===== config.mk =====
export PLATFORM = asap7
export DESIGN_NAME = mac_share_sequencer_flat
export DESIGN_NICKNAME = d
export VERILOG_FILES = /design/src/rtl/mac_share_sequencer_if.sv /design/src/rtl/mac_share_sequencer.sv /design/src/flat_wrapper.sv
export SDC_FILE = /design/constraint.sdc
export NUM_CORES = 1
export LEC_CHECK = 0
export BUFFER_PORTS_ARGS = -buffer_cell BUFx2_ASAP7_75t_R
export CAP_MARGIN = 20
export CELL_PAD_IN_SITES_DETAIL_PLACEMENT = 0
export CELL_PAD_IN_SITES_GLOBAL_PLACEMENT = 1
export CORE_UTILIZATION = 46
export CORNER = TC
export DETAILED_ROUTE_END_ITERATION = 16
export PLACE_DENSITY = 0.9
export SETUP_SLACK_MARGIN = 15.0
export SYNTH_ARGS = -nofsm -noshare
export SYNTH_HDL_FRONTEND = slang
export SYNTH_SLANG_ARGS = --single-unit

===== constraint.sdc =====
# times in ps, capacitances in fF
create_clock -name clk -period 339 [get_ports clk]
set_input_delay 33.9 -clock clk [delete_from_list [all_inputs] [get_ports clk]]
set_output_delay 33.9 -clock clk [all_outputs]
set_load 1 [all_outputs]

===== src/rtl/mac_share_sequencer_if.sv =====
// Bus between the neuron request lines / downstream sink and the shared MAC sequencer.
//   req        : level request per neuron, held until its done pulse
//   out_ready  : downstream can accept the finished result
//   gnt        : one-hot grant, held for the whole operation
//   gnt_id     : binary index of the current grant
//   addr       : word select for the shared select block
//   mac_en     : accumulate the product at addr this cycle
//   mac_clr    : accumulator loads instead of adds (first word)
//   mac_last   : final word of the dot product
//   done       : one-cycle pulse to the finished requester
//   busy       : sequencer is not idle
// master = requesters/downstream side, slave = sequencer side.
interface mac_share_sequencer_if #(
    parameter int unsigned NUM_REQ  = 4,
    parameter int unsigned WEIGHT_N = 5
);
    localparam int unsigned ADDR_W = (WEIGHT_N > 1) ? $clog2(WEIGHT_N) : 1;
    localparam int unsigned ID_W   = $clog2(NUM_REQ);

    logic [NUM_REQ-1:0] req;
    logic               out_ready;
    logic [NUM_REQ-1:0] gnt;
    logic [ID_W-1:0]    gnt_id;
    logic [ADDR_W-1:0]  addr;
    logic               mac_en;
    logic               mac_clr;
    logic               mac_last;
    logic [NUM_REQ-1:0] done;
    logic               busy;

    modport master (
        output req,
        output out_ready,
        input  gnt,
        input  gnt_id,
        input  addr,
        input  mac_en,
        input  mac_clr,
        input  mac_last,
        input  done,
        input  busy
    );

    modport slave (
        input  req,
        input  out_ready,
        output gnt,
        output gnt_id,
        output addr,
        output mac_en,
        output mac_clr,
        output mac_last,
        output done,
        output busy
    );
endinterface


===== src/rtl/mac_share_sequencer.sv =====
// Shares one serial MAC datapath (WEIGHT_N-word dot product) between NUM_REQ neurons.
// Grants one requester at a time, steps the word address, drives MAC enable/clear/last,
// waits for downstream ready and then pulses done to the finished requester.
// Ports:
//   clk    : clock, rising edge
//   rst_n  : asynchronous active-low reset
//   bus    : mac_share_sequencer_if.slave (req/out_ready in; gnt, gnt_id, addr,
//            mac_en, mac_clr, mac_last, done, busy out -- all registered)
// Build option:
//   FIXED_PRIORITY_EN defined   -> lowest eligible index wins, no rotating pointer
//   FIXED_PRIORITY_EN undefined -> round-robin starting after the last finished grant
module mac_share_sequencer #(
    parameter int unsigned NUM_REQ  = 4,
    parameter int unsigned WEIGHT_N = 5
) (
    input  logic                 clk,
    input  logic                 rst_n,
    mac_share_sequencer_if.slave bus
);
    localparam int unsigned ADDR_W = (WEIGHT_N > 1) ? $clog2(WEIGHT_N) : 1;
    localparam int unsigned ID_W   = $clog2(NUM_REQ);
    localparam logic [ADDR_W-1:0] LAST_ADDR = ADDR_W'(WEIGHT_N - 1);

    typedef enum logic [1:0] {
        ST_IDLE = 2'd0,
        ST_RUN  = 2'd1,
        ST_WAIT = 2'd2
    } state_t;

    state_t             state_q, state_d;
    logic [NUM_REQ-1:0] gnt_q, gnt_d;
    logic [ID_W-1:0]    gnt_id_q, gnt_id_d;
    logic [ADDR_W-1:0]  addr_q, addr_d;
    logic               mac_en_q, mac_en_d;
    logic               mac_clr_q, mac_clr_d;
    logic               mac_last_q, mac_last_d;
    logic [NUM_REQ-1:0] done_q, done_d;
    logic               busy_q, busy_d;

    logic [NUM_REQ-1:0] eligible;
    logic               win_valid;
    logic [ID_W-1:0]    win_id;
    logic [ADDR_W-1:0]  addr_nxt;

`ifndef FIXED_PRIORITY_EN
    logic [ID_W-1:0]    rr_ptr_q, rr_ptr_d;
    logic [ID_W-1:0]    cand;
`endif

    // Winner selection; the requester whose done is showing is masked so its stale level
    // cannot win again in the same IDLE cycle.
    always_comb begin
        eligible  = bus.req & ~done_q;
        win_valid = 1'b0;
        win_id    = '0;
`ifdef FIXED_PRIORITY_EN
        for (int unsigned k = 0; k < NUM_REQ; k++) begin
            if (!win_valid && eligible[ID_W'(k)]) begin
                win_valid = 1'b1;
                win_id    = ID_W'(k);
            end
        end
`else
        cand = '0;
        for (int unsigned k = 1; k <= NUM_REQ; k++) begin
            cand = ID_W'((32'(rr_ptr_q) + k) % NUM_REQ);
            if (!win_valid && eligible[cand]) begin
                win_valid = 1'b1;
                win_id    = cand;
            end
        end
`endif
    end

    assign addr_nxt = addr_q + ADDR_W'(1);

    // Next-state and next-output logic.
    always_comb begin
        state_d    = state_q;
        gnt_d      = gnt_q;
        gnt_id_d   = gnt_id_q;
        addr_d     = addr_q;
        mac_en_d   = 1'b0;
        mac_clr_d  = 1'b0;
        mac_last_d = 1'b0;
        done_d     = '0;
`ifndef FIXED_PRIORITY_EN
        rr_ptr_d   = rr_ptr_q;
`endif

        case (state_q)
            ST_IDLE: begin
                if (win_valid) begin
                    state_d    = ST_RUN;
                    gnt_d      = NUM_REQ'(1) << win_id;
                    gnt_id_d   = win_id;
                    addr_d     = '0;
                    mac_en_d   = 1'b1;
                    mac_clr_d  = 1'b1;
                    mac_last_d = (LAST_ADDR == '0);
                end
            end
            ST_RUN: begin
                // Last word is on the bus this cycle: stop and hold addr.
                if (addr_q == LAST_ADDR) begin
                    state_d = ST_WAIT;
                end else begin
                    addr_d     = addr_nxt;
                    mac_en_d   = 1'b1;
                    mac_last_d = (addr_nxt == LAST_ADDR);
                end
            end
            ST_WAIT: begin
                if (bus.out_ready) begin
                    state_d  = ST_IDLE;
                    done_d   = NUM_REQ'(1) << gnt_id_q;
                    gnt_d    = '0;
                    gnt_id_d = '0;
                    addr_d   = '0;
`ifndef FIXED_PRIORITY_EN
                    rr_ptr_d = gnt_id_q;
`endif
                end
            end
            default: begin
                state_d = ST_IDLE;
                gnt_d   = '0;
            end
        endcase

        busy_d = (state_d != ST_IDLE);
    end

    // State and output registers.
    always_ff @(posedge clk or negedge rst_n) begin
        if (!rst_n) begin
            state_q    <= ST_IDLE;
            gnt_q      <= '0;
            gnt_id_q   <= '0;
            addr_q     <= '0;
            mac_en_q   <= 1'b0;
            mac_clr_q  <= 1'b0;
            mac_last_q <= 1'b0;
            done_q     <= '0;
            busy_q     <= 1'b0;
`ifndef FIXED_PRIORITY_EN
            rr_ptr_q   <= ID_W'(NUM_REQ - 1);
`endif
        end else begin
            state_q    <= state_d;
            gnt_q      <= gnt_d;
            gnt_id_q   <= gnt_id_d;
            addr_q     <= addr_d;
            mac_en_q   <= mac_en_d;
            mac_clr_q  <= mac_clr_d;
            mac_last_q <= mac_last_d;
            done_q     <= done_d;
            busy_q     <= busy_d;
`ifndef FIXED_PRIORITY_EN
            rr_ptr_q   <= rr_ptr_d;
`endif
        end
    end

    assign bus.gnt      = gnt_q;
    assign bus.gnt_id   = gnt_id_q;
    assign bus.addr     = addr_q;
    assign bus.mac_en   = mac_en_q;
    assign bus.mac_clr  = mac_clr_q;
    assign bus.mac_last = mac_last_q;
    assign bus.done     = done_q;
    assign bus.busy     = busy_q;
endmodule


===== src/flat_wrapper.sv =====
// flat-port wrapper written by rule: the top's interface ports become plain ports
module mac_share_sequencer_flat 
#(
    parameter int unsigned NUM_REQ  = 4,
    parameter int unsigned WEIGHT_N = 5
)
  (clk, rst_n, bus_req, bus_out_ready, bus_gnt, bus_gnt_id, bus_addr, bus_mac_en, bus_mac_clr, bus_mac_last, bus_done, bus_busy);
  mac_share_sequencer_if #(.NUM_REQ(NUM_REQ), .WEIGHT_N(WEIGHT_N)) bus_i ();
  input  logic clk;
  input  logic rst_n;
  input wire logic [$bits(bus_i.req)-1:0] bus_req;
  input wire logic [$bits(bus_i.out_ready)-1:0] bus_out_ready;
  output wire logic [$bits(bus_i.gnt)-1:0] bus_gnt;
  output wire logic [$bits(bus_i.gnt_id)-1:0] bus_gnt_id;
  output wire logic [$bits(bus_i.addr)-1:0] bus_addr;
  output wire logic [$bits(bus_i.mac_en)-1:0] bus_mac_en;
  output wire logic [$bits(bus_i.mac_clr)-1:0] bus_mac_clr;
  output wire logic [$bits(bus_i.mac_last)-1:0] bus_mac_last;
  output wire logic [$bits(bus_i.done)-1:0] bus_done;
  output wire logic [$bits(bus_i.busy)-1:0] bus_busy;
  assign bus_i.req = bus_req;
  assign bus_i.out_ready = bus_out_ready;
  assign bus_gnt = bus_i.gnt;
  assign bus_gnt_id = bus_i.gnt_id;
  assign bus_addr = bus_i.addr;
  assign bus_mac_en = bus_i.mac_en;
  assign bus_mac_clr = bus_i.mac_clr;
  assign bus_mac_last = bus_i.mac_last;
  assign bus_done = bus_i.done;
  assign bus_busy = bus_i.busy;
  mac_share_sequencer #(.NUM_REQ(NUM_REQ), .WEIGHT_N(WEIGHT_N)) u_core (.clk(clk), .rst_n(rst_n), .bus(bus_i));
endmodule

== After elaboration in Yosys (flattened, before gate mapping) ==
Index checks and enable logic that the tools add are counted.
Word-level totals
  input port bits: 7
  word-level logic and storage cells: 83
  register bits after elaboration: 21
Operators by class
  shift-type cells: 2
  bitwise gates (word level): 3
  reductions and logical operators: 14
  add/subtract/negate cells: 5
  magnitude comparators: 4
  muxes and demuxes: 38
  equal/unequal tests: 7
Operators by type and width (count)
  $mux 2: 9
  $mux 4: 4
  $mux 1: 13
  $lt 2x3->1 const B: 4
  $pmux 4 s3: 1
  $mux 3: 3
  $pmux 3 s3: 1
  $bmux 1 s2: 4
  $shl 1x2->4 const A: 2
  $eq 3x3->1 const B: 2
  $pmux 2 s3: 1
  $reduce_and 3->1: 2
  $add 2x1->2 const B: 2
  $add 2x2->2 const B: 2
  $and 4x4->4: 1
  $ne 2x2->1 const B: 2
  $not 4->4: 1
  $pmux 2 s2: 1
  $reduce_and 4->1: 1
  $reduce_bool 2->1: 2
  $add 3x1->3 const B: 1
  $logic_and 1x1->1: 3
  $logic_not 1->1: 3
  $reduce_bool 3->1: 1
  other kinds (7): 7

== Longest topological paths before layout ==
Gate-level depths: netlist of run 1.
  depth after elaboration: 17
  mapped depth: 4
  depth with buffers taken out: 4

== Worst setup path before layout of run 1 ==
No wires, ideal clock.
  path type: flip-flop to flip-flop
  start point: register u_core.done_q[1], in the netlist u_core.bus.done[1]
  end point: register u_core.addr_q[1], in the netlist u_core.bus.addr[1]
  slack: 126.1 ps
  period minus slack after synthesis: 212.9 ps
  library setup time: 21.7 ps
  data required time: 317.3 ps
  cell stages (with the launch flop): 5
  arrival time: 191.2 ps
  cells stage by stage: DFFASRHQNx1 -> AO22x1 -> OAI21x1 -> OA211x2 -> AO32x1
On the way
  cells in the longest elaborated chain, start to end: 16
  elaborated cells between the ends (all ways): 22
  classes of those cells: eq/ne (1); mux (12); bitwise (2); reduce/logical (7)
Ends and longest elaborated chain
  start, declared: RTL line mac_share_sequencer.sv:37  | logic [NUM_REQ-1:0] done_q, done_d;
  start signal, assigned: RTL line mac_share_sequencer.sv:157  | done_q <= done_d;
  $not 4->4 *: RTL line mac_share_sequencer.sv:53  | eligible = bus.req & ~done_q;
  $and 4x4->4 *: RTL line mac_share_sequencer.sv:53
  $bmux 1 s2: RTL line mac_share_sequencer.sv:67  | if (!win_valid && eligible[cand]) begin
  $mux 1 (not written as such): RTL line mac_share_sequencer.sv:67
  $mux 1: RTL line mac_share_sequencer.sv:67
  $logic_not 1->1: RTL line mac_share_sequencer.sv:67
  $logic_and 1x1->1: RTL line mac_share_sequencer.sv:67
  $mux 1: RTL line mac_share_sequencer.sv:67
  $logic_not 1->1: RTL line mac_share_sequencer.sv:67
  $logic_and 1x1->1: RTL line mac_share_sequencer.sv:67
  $mux 1: RTL line mac_share_sequencer.sv:67
  $logic_not 1->1: RTL line mac_share_sequencer.sv:67
  $logic_and 1x1->1: RTL line mac_share_sequencer.sv:67
  $mux 1 *: RTL line mac_share_sequencer.sv:67
  $ne 2x1->1 (no line) *
  $reduce_and 4->1 (no line) *
  end signal, assigned: RTL line mac_share_sequencer.sv:153  | addr_q <= addr_d;
  end, declared: RTL line mac_share_sequencer.sv:33  | logic [ADDR_W-1:0] addr_q, addr_d;
Mark *: on every way between the ends. The rest lies on a longest branch, timed or not. The select of a mux whose other input is x is not followed.
A chain may end at the register's enable or synchronous reset.

== Worst setup path in the final report of run 1 ==
  start point: register u_core.done_q[2], in the netlist u_core.bus.done[2]
  end point: register u_core.gnt_id_q[0], in the netlist u_core.bus.gnt_id[0]
On the way
  cells in the longest elaborated chain, start to end: 16
  elaborated cells between the ends (all ways): 28
  classes of those cells: eq/ne (1); mux (18); bitwise (2); reduce/logical (7)
Ends and longest elaborated chain
  $not 4->4 *: RTL line mac_share_sequencer.sv:53
  $and 4x4->4 *: RTL line mac_share_sequencer.sv:53
  $bmux 1 s2: RTL line mac_share_sequencer.sv:67
  $mux 1 (not written as such): RTL line mac_share_sequencer.sv:67
  $mux 1: RTL line mac_share_sequencer.sv:67
  $logic_not 1->1: RTL line mac_share_sequencer.sv:67
  $logic_and 1x1->1: RTL line mac_share_sequencer.sv:67
  $mux 1: RTL line mac_share_sequencer.sv:67
  $logic_not 1->1: RTL line mac_share_sequencer.sv:67
  $logic_and 1x1->1: RTL line mac_share_sequencer.sv:67
  $mux 1: RTL line mac_share_sequencer.sv:67
  $logic_not 1->1: RTL line mac_share_sequencer.sv:67
  $logic_and 1x1->1: RTL line mac_share_sequencer.sv:67
  $mux 2 / $mux 1 (equally long branches): RTL line mac_share_sequencer.sv:67
  $mux 2 / $ne 2x1->1 (equally long branches)
  $pmux 2 s2 / $reduce_and 3->1 (equally long branches)
  end signal, assigned: RTL line mac_share_sequencer.sv:152  | gnt_id_q <= gnt_id_d;
  end, declared: RTL line mac_share_sequencer.sv:32  | logic [ID_W-1:0] gnt_id_q, gnt_id_d;
Marked as above.

==> flow_summary.toml, run 1 <==
[synth]
yosys.area.top_type = "DFFASRHQNx1"
netlist_top_cells_count = "INVx1, DFFASRHQNx1, AND3x1"
synth_cell_types = 22
synth_top_area_share_pct = 51.54
syn_inst = 101
ys.flop_type = "DFFASRHQNx1"
synth-compound-area-share_pct = 23.29
syn_avg_cell_area_sq_um = 0.1457
synth-xor-area-share_pct = 1.090
async_flop_share_pct = 100.0
synth_simple_gate_area_share_pct = 16.35
seq_area_frac_synth_pct = 51.54
synth_fa_ha_area_share_pct = 0
ys_ff_latch = 20
yosysMostFrequentCell = "INVx1"
yosys_warnings = 1
synthTopCellsByArea = "DFFASRHQNx1, INVx1, AND3x1, AO32x1, AO21x1"
synth_comb_area_leader = "compound AO/OA/AOI/OAI gates"
syn_area_sq_um = 14.71

[drt]
drtIter0Drc = 21
final_antenna_net_count = 0
vias_per_cell = 5.835
routedWlPerCell_um = 1.426
drc = 0
drtPass1Iterations = 2
drt_wl_total_um = 268
vias = 1097

[worst_setup_path]
crit_path_start_kind = "flip-flop"
critical_path_class = "reg -> reg"
path_max_fanout = 4
critPathRequiredTime_ps = 370
crit_path_end_kind = "flip-flop"
critPathArrivalTime_ps = 260

[power]
p_per_area_nw_per_um2 = 16980
p_comb_share_pct = 48.4
p_leak_nw = 11.15
pwr-share-seq_pct = 38.9
switching_share_pct = 38.67
internal-power_w = 0.0001963
power_switching_w = 0.0001238
clkPwrFrac_pct = 12.6
irDropWorstVdd_uv = 7673

[floorplan]
rows = 20
io-pin-count = 24
fp.dieW_um = 7.655
die_h_um = 7.655
die-area_sq_um = 58.60
core_sq_um = 30.33
start_util_pct = 48.51

[grt]
gr-total-overflow = 0
grt_pass1_vias = 1006
grt_pass1_wl_um = 445
grt_usage_pct = 5.886
grt_max_degree = 21

[final_layout]
area_growth_syn_to_layout_pct = 28.15
num_antenna_cells = 0
fin_cells = 188
drive_above_1_share_pct = 27.70
final_nets = 156

[clocking]
numCtsBuffers = 3
cts_setup_buffers = 0
cts_resized = 0
insertion_delay_ps = 47
clk_pin_slew_ps = 35
cts_sinks = 20
clk_path_buf_depth = 2
cts_root_buffer = "BUFx2"
htreeDepth = 1
ctsHoldBuffers = 1
cts_tree = "done"

[timing]
fin_worst_skew_ps = 3.985
worstMarginPinSlew_ps = 89.16
max_freq_ghz = 4.359
fin_crit_ps = 229.4
setup_viol_count_final = 0
hold_viol = 0
drv_slew = 0
period_share_pct = 67.68
rsz0062_at_grt = "no"
slew_headroom_pct = 72.14
setup_tns_ps = 0

[status]
status = "complete, no violations"

[placement]
io_buffers = 23
gp_congestion = 0.5174
dp_cells = 183
dp_hpwl_um = 218.6

[hold_path]
hp-class = "in -> async"

[flow_run]
cap_violations = 0
-- final timing paths --
kind | from | to | slack [ps] | cells after the start
setup reg to reg | u_core.bus.done[2]$_DFF_PN0_ | u_core.bus.gnt_id[0]$_DFFE_PN0P_ | 110 | 4
hold reg to reg | u_core.bus.gnt[0]$_DFFE_PN0P_ | u_core.bus.gnt[0]$_DFFE_PN0P_ | 66 | 2
min in group clk | bus_out_ready | u_core.state_q[1]$_DFF_PN0_ | 28 | 4
hold / removal | rst_n | u_core.bus.mac_last$_DFF_PN0_ | 7 | 2
max in group asynchronous | rst_n | u_core.rr_ptr_q[1]$_DFFE_PN1P_ | 281 | 2
setup / recovery | u_core.bus.done[2]$_DFF_PN0_ | u_core.bus.gnt_id[0]$_DFFE_PN0P_ | 110 | 4
-- registers in the layout, indices dropped and copies added (netlist names) --
register and flops:
u_core.state_q 1, u_core.bus.addr 3, u_core.rr_ptr_q 2, u_core.bus.mac_last 1, u_core.bus.mac_en 1, u_core.bus.done 4, u_core.bus.mac_clr 1, u_core.bus.gnt_id 2
u_core.bus.busy 1, u_core.bus.gnt 4
-- per-layer routing --
metal	global-route usage, %	wire (um)	up-vias
M2	12.96	97	602
M5	2.092	9	0
M3	11.74	136	58
M6	0	0	0
M4	2.049	24	17
M1	-	-	420
M7	0	0	-
-- power groups by stage --
stage               logic (W)  registers [W]  clock network [W]
global placement     0.000153       0.000126                  0
global route         0.000164       0.000127          0.0000426
floorplan            0.000119       0.000123                  0
finish               0.000155       0.000125          0.0000405
CTS                  0.000156       0.000124          0.0000407
detailed placement   0.000156       0.000127                  0
-- area by class of cell --
class / count / area (sq um)
timing repair buffer: 24 / 1.750
inverter: 24 / 1.094
tie: 20 / 0.8748
clock buffer: 4 / 0.3937
fill: 166 / 11.47
sequential: 20 / 7.582
multi-input combinational: 56 / 5.992
tap: 40 / 1.166
-- logic make-up after synthesis --
kind of cell	count (synthesis)
compound gates	29
xor+xnor	1
buf+inv	24
flops	20
other cells	1
simple gates	26
-- layout by cell type, fill, tap and decap left out, types with 2 or more instances in the layout --
master	count
AO22x1	3
AND2x2	2
AO21x1	7
OR3x1	3
OR2x2	2
NAND2x1	6
OA21x2	3
INVx1	23
TIEHIx1	20
AO32x1	7
BUFx2	27
AND3x1	11
DFFASRHQNx1	20
OA211x2	2
OAI21x1	3
-- worst max-delay path, stage by stage, from the launching register on --
cell and delay (ps):
DFFASRHQNx1 79, NAND2x1 34, AO32x1 37, AO221x1 35, AO32x1 28
-- per-stage QoR --
step | cell area, sq um | power [W] | util, % | setup WS, ps | hold slack [ps]
global route | 18.85 | 0.0003331 | 62.16 | 102.6 | 7.367
global placement | 18.39 | 0.0002794 | 60.62 | 119.8 | 49.59
finish | 18.85 | 0.0003202 | 62.16 | 109.6 | 7.026
CTS | 18.85 | 0.0003211 | 62.16 | 110.4 | 7.968
detailed placement | 18.39 | 0.0002822 | 60.62 | 112.1 | 50.42
floorplan | 15.54 | 0.0002420 | - | 126.1 | 7.232
Note: power is estimated with default switching activity, not from simulation.
==> run 2: changes to the inputs <==
CORE_UTILIZATION = 39   (was 46)
PLACE_DENSITY = 0.82   (was 0.9)
clock period = 200 ps   (was 339 ps; I/O delays follow)
==> flow_summary.toml, run 2 (synthesis gave the netlist of run 1 again) <==
[timing]
period_share_pct = 108.6
rsz0062_at_grt = "yes"
worst_slack_ps = -17.24
hold_viol = 0
drv_slew = 0
max_freq_ghz = 4.603
worstMarginPinSlew_ps = 75.99
setup_viol_count_final = 11
setup_tns_ps = -95.31
slew_headroom_pct = 76.25
fin_crit_ps = 217.2
fin_worst_skew_ps = 3.785

[final_layout]
final_cell_mix = "BUFx3, BUFx2, DFFASRHQNx1, TIEHIx1, INVx1"
final_common_cell = "BUFx3"
n_fill_cell = 213
drive_above_1_share_pct = 47.25
area_growth_syn_to_layout_pct = 53.42
fin_cells = 226
num_antenna_cells = 0
fin_area_sq_um = 22.57
final_nets = 190

[drt]
m3_wirelength_um = 174
top_layer = "M5"
routedWlPerCell_um = 1.469
vias_per_cell = 5.602
drt-m2-wl_um = 104
wl_m4_um = 35
drtPass1Iterations = 3
drtIter0Drc = 7
final_antenna_net_count = 0
drt_wl_total_um = 332
drc = 0
vias = 1266

[floorplan]
io-pin-count = 24
die-area_sq_um = 66.28
start_util_pct = 40.59
die_h_um = 8.141
core_sq_um = 36.25
rows = 22
fp.dieW_um = 8.141

[worst_setup_path]
r2r_cells = 4
critPathRequiredTime_ps = 229
ff2ff_setup_slack_ps = -17
setup.worst_path.start = "u_core.bus.done[2]$_DFF_PN0_"
path_max_fanout = 4
crit_path_end_kind = "flip-flop"
critPathArrivalTime_ps = 246
r2r_start = "u_core.bus.done[2]$_DFF_PN0_"
critical_path_class = "reg -> reg"
crit_path_start_kind = "flip-flop"
reg2reg_to = "u_core.bus.addr[1]$_DFFE_PN0P_"

[clocking]
clk_pin_slew_ps = 34
insertion_delay_ps = 46
clk_path_buf_depth = 2
cts_sinks = 20
htreeDepth = 1
cts_root_buffer = "BUFx2"
numCtsBuffers = 3
cts_tree = "done"

[power]
p_comb_share_pct = 61.5
switching_share_pct = 36.07
irDropWorstVdd_uv = 7137
power_switching_w = 0.0002478
p_per_area_nw_per_um2 = 30440
internal-power_w = 0.0004391
clkPwrFrac_pct = 9.9
pwr-share-seq_pct = 28.6
p_leak_nw = 16.84

[placement]
dp_cells = 204
dpl_cell_area_sq_um = 20.03
gp_congestion = 0.5065
dp_hpwl_um = 248.7
io_buffers = 23

[grt]
grt_pass1_wl_um = 547
grt_usage_pct = 6.452
grt_max_degree = 19
gr-total-overflow = 0
grt_pass1_vias = 1235

[flow_run]
cap_violations = 0

[status]
status = "complete, but fails checks"
violations = "negative setup slack"

[hold_path]
hp-class = "in -> async"
[run 2: worst max-delay path, stage by stage, from the launching register on]
cell and delay [ps]:
DFFASRHQNx1 81, AO22x2 37, OAI21x1 21, OA211x2 34, AO32x1 27
[run 2: what timing repair did]
| action | in CTS | in global routing |
|---|---|---|
| hold endpoints to repair | 20 | 0 |
| hold buffers | 4 | 0 |
| pin swaps | 11 | 3 |
| setup buffers | 11 | 3 |
| gates resized for setup | 13 | 8 |
| endpoints found under the setup margin | 23 | 27 |
[run 2: cell type report]
| class | count | area (sq um) | share of cell area (%) |
|---|---|---|---|
| Clock buffer | 4 | 0.3937 | 1.744 |
| Sequential cell | 20 | 7.582 | 33.59 |
| Inverter | 24 | 1.210 | 5.362 |
| Multi-Input combinational cell | 56 | 6.269 | 27.78 |
| Tie cell | 20 | 0.8748 | 3.876 |
| Tap cell | 44 | 1.283 | 5.685 |
| Timing Repair Buffer | 58 | 4.957 | 21.96 |
[run 2: metal layers]
metal	global-route usage [%]	vias to the layer above
M7	0	-
M6	0	0
M5	2.599	0
M4	2.415	19
M3	14.39	84
M2	11.96	675
M1	-	488
[run 2: how the worst max path moves through the flow]
stage,to,slack (ps)
4_1_cts,u_core.bus.addr[1]$_DFFE_PN0P_,-15
2_1_floorplan,u_core.bus.addr[1]$_DFFE_PN0P_,-9
5_1_grt,u_core.bus.addr[1]$_DFFE_PN0P_,-23
3_5_place_dp,u_core.bus.addr[1]$_DFFE_PN0P_,-15
6_report,u_core.bus.addr[1]$_DFFE_PN0P_,-17
3_3_place_gp,u_core.bus.addr[1]$_DFFE_PN0P_,-9
[run 2: through the flow]
| stage | utilization (%) | worst slack (ps) | power (W) | hold WS (ps) |
|---|---|---|---|---|
| after floorplan | - | -9.442 | 0.0004119 | -6.668 |
| after global placement | 55.27 | -9.104 | 0.0005324 | 36.35 |
| after detailed placement | 55.27 | -15.40 | 0.0005395 | 36.54 |
| after CTS | 61.10 | -15.18 | 0.0006625 | 6.911 |
| after global routing | 62.27 | -22.52 | 0.0007103 | 8.654 |
| final | 62.27 | -17.24 | 0.0006870 | 7.849 |
[run 2: power by group through the flow]
| stage | registers (W) | clock network, W | logic [W] |
|---|---|---|---|
| after floorplan | 0.000208 | 0 | 0.000204 |
| after global placement | 0.000206 | 0 | 0.000326 |
| after detailed placement | 0.000207 | 0 | 0.000333 |
| after CTS | 0.000194 | 0.0000695 | 0.000400 |
| after global routing | 0.000198 | 0.0000720 | 0.000440 |
| final | 0.000196 | 0.0000681 | 0.000422 |
